### config.mk
export PLATFORM = ihp-sg13g2
export DESIGN_NAME = pipe_ctrl
export DESIGN_NICKNAME = d
export VERILOG_FILES = /design/src/rtl/pipe_ctrl_pkg.sv /design/src/rtl/pipe_ctrl_hazard_detect.sv /design/src/rtl/pipe_ctrl.sv
export SDC_FILE = /design/constraint.sdc
export NUM_CORES = 1
export LEC_CHECK = 0
export BUFFER_PORTS_ARGS = -buffer_cell sg13g2_buf_1
export CORE_MARGIN = 20
export CORE_UTILIZATION = 46
export CTS_CLUSTER_DIAMETER = 150
export CTS_CLUSTER_SIZE = 6
export DETAILED_ROUTE_END_ITERATION = 7
export PLACE_DENSITY = 0.76
export REMOVE_ABC_BUFFERS = 1
export SLEW_MARGIN = 10
export SYNTH_ARGS = -nofsm -noshare
export SYNTH_HDL_FRONTEND = slang
export SYNTH_SLANG_ARGS = --single-unit
### constraint.sdc
create_clock -name clock -period 1.3 [get_ports clock]
set_input_delay 0.195 -clock clock [delete_from_list [all_inputs] [get_ports clock]]
set_output_delay 0.195 -clock clock [all_outputs]
set_load 0.005 [all_outputs]
### src/rtl/pipe_ctrl_pkg.sv
// Shared types and default constants for the pipeline hazard/stall controller.
package pipe_ctrl_pkg;

  // Controller states: normal flow, waiting on data memory, terminal halt.
  typedef enum logic [1:0] {
    ST_RUN      = 2'd0,
    ST_MEM_WAIT = 2'd1,
    ST_HALT     = 2'd2
  } state_e;

  // Maximum number of data-memory wait cycles before an error halt.
  localparam int TIMEOUT_DEFAULT = 255;

  // Width of the saturating stall counter.
  localparam int CNT_W_DEFAULT = 16;

endpackage

### src/rtl/pipe_ctrl_hazard_detect.sv
// Load-use hazard compare: the EX load writes a register that the ID
// instruction is about to read. Register 0 is hardwired and never hazards.
module hazard_detect (
  input  logic       load_ex_i,
  input  logic [4:0] rw_ex_i,
  input  logic [4:0] ra1_id_i,
  input  logic [4:0] ra2_id_i,
  input  logic       use_ra1_id_i,
  input  logic       use_ra2_id_i,
  output logic       hazard_o
);

  logic match1;
  logic match2;

  // Per-operand match, then qualify with the load and a non-zero destination.
  always_comb begin
    match1   = use_ra1_id_i && (ra1_id_i == rw_ex_i);
    match2   = use_ra2_id_i && (ra2_id_i == rw_ex_i);
    hazard_o = load_ex_i && (rw_ex_i != 5'd0) && (match1 || match2);
  end

endmodule

### src/rtl/pipe_ctrl.sv
// Pipeline controller: produces stage-register enables and flushes with
// priority HALT > memory stall > branch > load-use, tracks data-memory wait
// time with a timeout into HALT, and counts stalled cycles (saturating).
//
// Handshake: the MEM-stage access is outstanding while mem_req=1; the memory
// completes it in any cycle where mem_ready=1. A cycle with mem_req=1 and
// mem_ready=0 freezes the whole pipeline; the completing cycle itself runs
// normally (no extra bubble).
module pipe_ctrl
  import pipe_ctrl_pkg::*;
#(
  parameter int TIMEOUT = TIMEOUT_DEFAULT,
  parameter int CNT_W   = CNT_W_DEFAULT
) (
  input  logic             clock,
  input  logic             reset,
  input  logic             load_ex,
  input  logic [4:0]       rw_ex,
  input  logic [4:0]       ra1_id,
  input  logic [4:0]       ra2_id,
  input  logic             use_ra1_id,
  input  logic             use_ra2_id,
  input  logic             branch_taken_ex,
  input  logic             mem_req,
  input  logic             mem_ready,
  input  logic             halt_req,
  output logic             en_pc,
  output logic             en_if_id,
  output logic             en_id_ex,
  output logic             en_ex_mem,
  output logic             en_mem_wb,
  output logic             flush_if_id,
  output logic             flush_id_ex,
  output logic             halted,
  output logic             mem_err,
  output logic [CNT_W-1:0] stall_count,
  output state_e           dbg_state_o
);

  // Wait counter only needs to reach TIMEOUT-1.
  localparam int WAIT_W = (TIMEOUT > 2) ? $clog2(TIMEOUT) : 1;
  localparam logic [WAIT_W-1:0] WAIT_LAST = WAIT_W'(TIMEOUT - 1);
  localparam logic [CNT_W-1:0]  STALL_MAX = {CNT_W{1'b1}};

  state_e             state_q, state_d;
  logic [WAIT_W-1:0]  wait_q, wait_d;
  logic               mem_err_q, mem_err_d;
  logic [CNT_W-1:0]   stall_q, stall_d;

  logic hazard;
  logic mem_stall;

  hazard_detect u_hazard (
    .load_ex_i    (load_ex),
    .rw_ex_i      (rw_ex),
    .ra1_id_i     (ra1_id),
    .ra2_id_i     (ra2_id),
    .use_ra1_id_i (use_ra1_id),
    .use_ra2_id_i (use_ra2_id),
    .hazard_o     (hazard)
  );

  // Next-state, wait counter and output muxing, in priority order.
  always_comb begin
    state_d     = state_q;
    wait_d      = wait_q;
    mem_err_d   = mem_err_q;
    en_pc       = 1'b1;
    en_if_id    = 1'b1;
    en_id_ex    = 1'b1;
    en_ex_mem   = 1'b1;
    en_mem_wb   = 1'b1;
    flush_if_id = 1'b0;
    flush_id_ex = 1'b0;
    mem_stall   = (state_q != ST_HALT) && mem_req && !mem_ready;

    if (state_q == ST_HALT) begin
      en_pc     = 1'b0;
      en_if_id  = 1'b0;
      en_id_ex  = 1'b0;
      en_ex_mem = 1'b0;
      en_mem_wb = 1'b0;
    end else if (mem_stall) begin
      en_pc     = 1'b0;
      en_if_id  = 1'b0;
      en_id_ex  = 1'b0;
      en_ex_mem = 1'b0;
      en_mem_wb = 1'b0;
      if (state_q == ST_RUN) begin
        state_d = ST_MEM_WAIT;
        wait_d  = '0;
      end else if (wait_q == WAIT_LAST) begin
        state_d   = ST_HALT;
        mem_err_d = 1'b1;
      end else begin
        wait_d = wait_q + 1'b1;
      end
    end else begin
      // RUN, or the MEM_WAIT cycle where the memory completes.
      if (branch_taken_ex) begin
        flush_if_id = 1'b1;
        flush_id_ex = 1'b1;
      end else if (hazard) begin
        en_pc       = 1'b0;
        en_if_id    = 1'b0;
        flush_id_ex = 1'b1;
      end
      state_d = halt_req ? ST_HALT : ST_RUN;
    end

    stall_d = stall_q;
    if (!en_pc && (stall_q != STALL_MAX)) begin
      stall_d = stall_q + 1'b1;
    end
  end

  // State and counter registers with asynchronous active-low reset.
  always_ff @(posedge clock or negedge reset) begin
    if (!reset) begin
      state_q   <= ST_RUN;
      wait_q    <= '0;
      mem_err_q <= 1'b0;
      stall_q   <= '0;
    end else begin
      state_q   <= state_d;
      wait_q    <= wait_d;
      mem_err_q <= mem_err_d;
      stall_q   <= stall_d;
    end
  end

  assign halted      = (state_q == ST_HALT);
  assign mem_err     = mem_err_q;
  assign stall_count = stall_q;
  assign dbg_state_o = state_q;

endmodule

# Word level (Yosys, flattened, before mapping)
# Index checks and enable logic that the tools add are counted.
# op_classes
addsub,2
eq_ne,8
muxes,19
n_bitwise,2
reduce_logical,15
# ops
op,n
$add A16 B1 Y16 const B,1
$mux W8,2
$ne A16 B16 Y1 const B,1
$mux W1,13
$eq A5 B5 Y1,2
$add A8 B1 Y8 const B,1
$eq A8 B8 Y1 const B,1
$mux W2,4
$logic_and A1 B1 Y1,7
$reduce_bool A5 Y1,1
$ne A2 B2 Y1 const B,2
$reduce_and A4 Y1,1
$ne A3 B1 Y1 const B,1
$reduce_and A3 Y1,1
$eq A2 B2 Y1 const B,1
$logic_not A1 Y1,2
$logic_not A2 Y1,1
$not A1 Y1,2
$reduce_and A2 Y1,1
$logic_or A1 B1 Y1,1
# totals
reg_bits,27
input_bits,24

# Logic depth before layout (Yosys ltp)
# logic_depth
word_depth,10
depth_mapped,8
mapped_depth_nobuf,6

# Modules after synthesis
# From an unflattened synthesis, not the netlist that was laid out.
# hier_totals
cells_unflattened,164
area_unflattened_um2,2776.0
# modules_own_cells
mod,instances,cells_per_inst,area_per_inst_um2,seq_area_each_um2
pipe_ctrl,1,147,2534.7,1322.7
hazard_detect,1,17,241.3,0.0

# Worst setup path after synthesis
# Ideal clock, no wire load.
# synth_timing
path_kind,register -> register
startpoint,register stall_q[2] (netlist: stall_count[2])
endpoint,register stall_q[7] (netlist: stall_count[7])
setup_ps,126
t_arrival_ps,1154
required_time_ps,1174
setup_slack_ps,20
path_stages_with_launch,8
n_path_buf,1
period_less_slack_ps,1280
cell_sequence,dfrbpq_1 > and4_2 > nand4_1 > nor4_2 > nand3_1 > buf_4 > nand3_1 > xnor2_1
# synth_via
elab_chain_cells,2
word_cells_on_any_way,3
# synth_lines
item,line_no,rtl
from (decl),pipe_ctrl.sv:48,"logic [CNT_W-1:0] stall_q, stall_d;"
from (signal assigned),pipe_ctrl.sv:128,stall_q <= stall_d;
"parallel branches: the longest is 2 deep, another holds $add A16 B1 Y16",n/a,
# Parallel ways; which one is timed is not known.
# A chain may end at the register's enable or synchronous reset.

# Worst setup path after layout
# layout_timing
startpoint,register stall_q[2] (netlist: stall_count[2])
endpoint,register stall_q[6] (netlist: stall_count[6])
# Same word-level chain as after synthesis.

==> impl_summary.txt <==
----------------------------------------------------
[Run status]
  Outcome ... finished clean

[Global route]
  Vias in the first global route ... 1243
  First-pass GRT wire length ... 7770 um
  Maximum number of pins on one net before global-route repair ... 9
  Residual overflow from global routing ... 0
  Number of antenna violations at the first check in global routing ... 0
  Global Route Usage Sum ... 0.0510

[Clock tree]
  Post-CTS clock slew at the launch and capture registers of the worst setup and hold paths ... 50 ps
  Depth of the CTS H-tree ... 2
  Count of hold-fix buffers inserted at cts ... 0
  Max clock buf depth ... 2
  Clock tree sinks ... 27
  Insertion delay to the later sink of the worst-skew pair ... 190 ps
  Clock tree from TritonCTS ... built
  Clock buffers created by TritonCTS ... 5
  Clk Tree Root Cell ... sg13g2_buf_4

[Finish]
  Layout Area Growth over Synthesis ... 27.1%
  Final core occ ... 0.617
  Net total in the final layout ... 258
  Final cell area excluding filler cells ... 0.00334 mm^2
  Number of inserted diodes ... 0
  Layout cell share with drive strength beyond 1 ... 0.107

[Drt]
  DR WL Metal3 ... 2270 um
  Metal4 routed WL ... 56 um
  Number of iterations in the first detailed-routing pass ... 4
  Vias per cell ... 5.29
  Metal2 wire length ... 2760 um
  Total DRC errors in the routed layout ... 0
  Detailed router's first-iteration violation count ... 43
  Total via count in the routed design ... 1232
  Routed Antenna Nets ... 0
  Detail-routed net length per standard cell ... 21.8 um
  Overall routed net length ... 5090 um

[Place]
  Placer congestion estimate ... 0.599
  Post-placement setup slack ... -63.5 ps
  Port bufs ... 50
  Estimated wirelength of the detail-placed design ... 4100 um
  Placed cell areas ... 0.00314 mm^2

[Critical path]
  Crit path launch ... stall_count[2]$_DFFE_PN0P_
  Worst reg-to-reg setup slack ... 30 ps
  Required time of the worst setup path ... 1360 ps
  FF-to-FF Start ... stall_count[2]$_DFFE_PN0P_
  Number of cells on the worst reg-to-reg path ... 7
  Worst Path Arrival ... 1330 ps
  Type of the worst setup path ... flop to flop
  Cell with the most instances on the worst path ... sg13g2_nand4_1
  FF-to-FF End ... stall_count[6]$_DFFE_PN0P_
  Element type at the critical path start ... flop
  Max FO, Critical Path ... 5
  Standard cell with the maximum stage delay on the critical path ... sg13g2_and4_2
  Capturing element of the worst setup path ... stall_count[6]$_DFFE_PN0P_
  Critical Path, Cell by Cell ... and4_2, nand4_1, nor4_2, nand3_1, buf_2, nand4_1, xnor2_1
  Worst Setup End Kind ... flop
  Longest individual stage delay on the worst path ... 210 ps

[Power and ir drop]
  Cell leakage power ... 145 nW
  Largest voltage drop on the vdd net ... 8.34 mV
  Pwr/cell area ... 596 mW/mm^2

[Synth]
  Cell count after synthesis ... 153
  Post-synthesis cell type with the largest combined area ... sg13g2_dfrbpq_1
  Total of flip-flops plus latches after synthesis ... 27
  Dominant cells by area after synthesis ... sg13g2_dfrbpq_1, sg13g2_xnor2_1, sg13g2_xor2_1, sg13g2_nand3_1, sg13g2_nand2_1
  Share of synthesized area occupied by flip-flops and latches ... 0.503
  Most common cell in the netlist ... sg13g2_dfrbpq_1
  Most frequent cells after synthesis ... sg13g2_dfrbpq_1, sg13g2_nand3_1, sg13g2_xnor2_1
  Total number of yosys warnings ... 1
  Commonest register cell after synthesis ... sg13g2_dfrbpq_1
  Mapped Avg Cell Area ... 17.2 um^2
  Number of distinct library cell variants in the gate-level netlist after synthesis ... 25
  Post-synthesis instance area ... 0.00263 mm^2
  Share of Yosys cell area claimed by the top area cell type ... 0.503

[STA]
  Slew at the pin closest to its max-slew limit ... 239 ps
  Final Critical Period ... 1270 ps
  Highest clock rate ... 789 MHz
  Clock skew after layout ... 3.51 ps
  Pins over their fanout limit ... 0
  Number of failing setup endpoints in the final timing report ... 0
  Max-slew violation count ... 0
  Fin Setup TNS ... 0 ps
  Final setup slack of the worst path ... 32.4 ps
  Share of the clock period used by the worst path after layout ... 0.975
  Hold violation total from the final report ... 0
  Setup repair after global routing missed its margin ... yes
  Normalized max-slew margin ... 0.905

[Floorplan]
  Core region area ... 0.00541 mm^2
  Initial standard-cell utilization of the core ... 0.486
  Horizontal extent of the die ... 116 um
  Die area ... 0.0134 mm^2
  Top Ports ... 51
  Vertical extent of the die ... 116 um
  N_taps ... 0
  Row count ... 19

[Run]
  Max-cap violations ... 0

[Min path]
  Class of the tightest hold or removal check ... input port to flop

----------------------------------------------------
-- worst max-delay path, delay by kind of cell (launching register included) --
family | cells | cell delay (ps)
flops | 1 | 200
xor+xnor | 1 | 90
simple gates | 5 | 720
buf+inv | 1 | 140
-- stage by stage --
step	power [mW]	hold WS, ps	std cells
after floorplan	1.51	271	147
after detailed placement	1.68	281	221
final	1.99	222	233
after CTS	1.98	218	230
after global placement	1.66	279	221
after global routing	2.08	238	233
-- how the worst min path moves through the flow --
stage,startpoint,to,cells past startpoint
2_1_floorplan,mem_err$_DFFE_PN0P_,mem_err$_DFFE_PN0P_,1
3_3_place_gp,mem_err$_DFFE_PN0P_,mem_err$_DFFE_PN0P_,1
3_5_place_dp,mem_err$_DFFE_PN0P_,mem_err$_DFFE_PN0P_,1
4_1_cts,halt_req,dbg_state_o[1]$_DFFE_PN0P_,3
5_1_grt,halt_req,dbg_state_o[1]$_DFFE_PN0P_,3
6_report,halt_req,dbg_state_o[1]$_DFFE_PN0P_,3
-- flip-flops by register name, summed over array words and instances (netlist names) --
signal       cells
dbg_state_o      2
stall_count     16
wait_q           8
mem_err          1
-- final cells by class --
cell class / instances / area, um^2
Clock buffer: 5 / 72.6
Clock inverter: 1 / 5.44
Fill cell: 290 / 2070
Inverter: 5 / 32.7
Multi-Input combinational cell: 115 / 1240
Sequential cell: 27 / 1330
Timing Repair Buffer: 80 / 670
-- timing repair --
action,in CTS,in global routing
pin swaps,2,24
resized for setup,1,16
setup buffers,3,6
endpoints found under the setup margin,2,16
-- per-layer routing --
metal | global-route usage | share of wire
Metal2 | 0.128 | 0.54
Metal3 | 0.0821 | 0.45
Metal4 | 0 | 0.011
Metal5 | 0 | 0
-- layout by cell type (no fill, tap or decap), types with 3 or more instances in the layout --
cell type and n:
sg13g2_buf_8 4, sg13g2_nand4_1 6, sg13g2_dfrbpq_1 25, sg13g2_o21ai_1 4
sg13g2_nor3_1 5, sg13g2_buf_1 66, sg13g2_and2_1 6, sg13g2_nand2b_1 4
sg13g2_xnor2_1 18, sg13g2_inv_1 5, sg13g2_nor2b_1 3, sg13g2_nand3_1 18
sg13g2_buf_2 9, sg13g2_nand2_1 13, sg13g2_nor2_1 11, sg13g2_buf_4 6
sg13g2_xor2_1 13
-- logic make-up (layout without fill, tap and decap cells) --
| group | after synthesis | after routing | synth area share |
|---|---|---|---|
| AO/OA/AOI/OAI | 8 | 8 | 0.0290 |
| XOR/XNOR | 31 | 31 | 0.171 |
| buffers and inverters | 11 | 91 | 0.0311 |
| flip-flops | 27 | 27 | 0.503 |
| AND/OR/NAND/NOR | 76 | 76 | 0.266 |
-- where the power goes --
part,total [mW],switching (mW),internal [mW]
clock network,0.300,0.156,0.144
logic,0.320,0.148,0.172
registers,1.37,0.0739,1.30
total,1.99,0.378,1.61
Power figures use the tool's default switching activity.
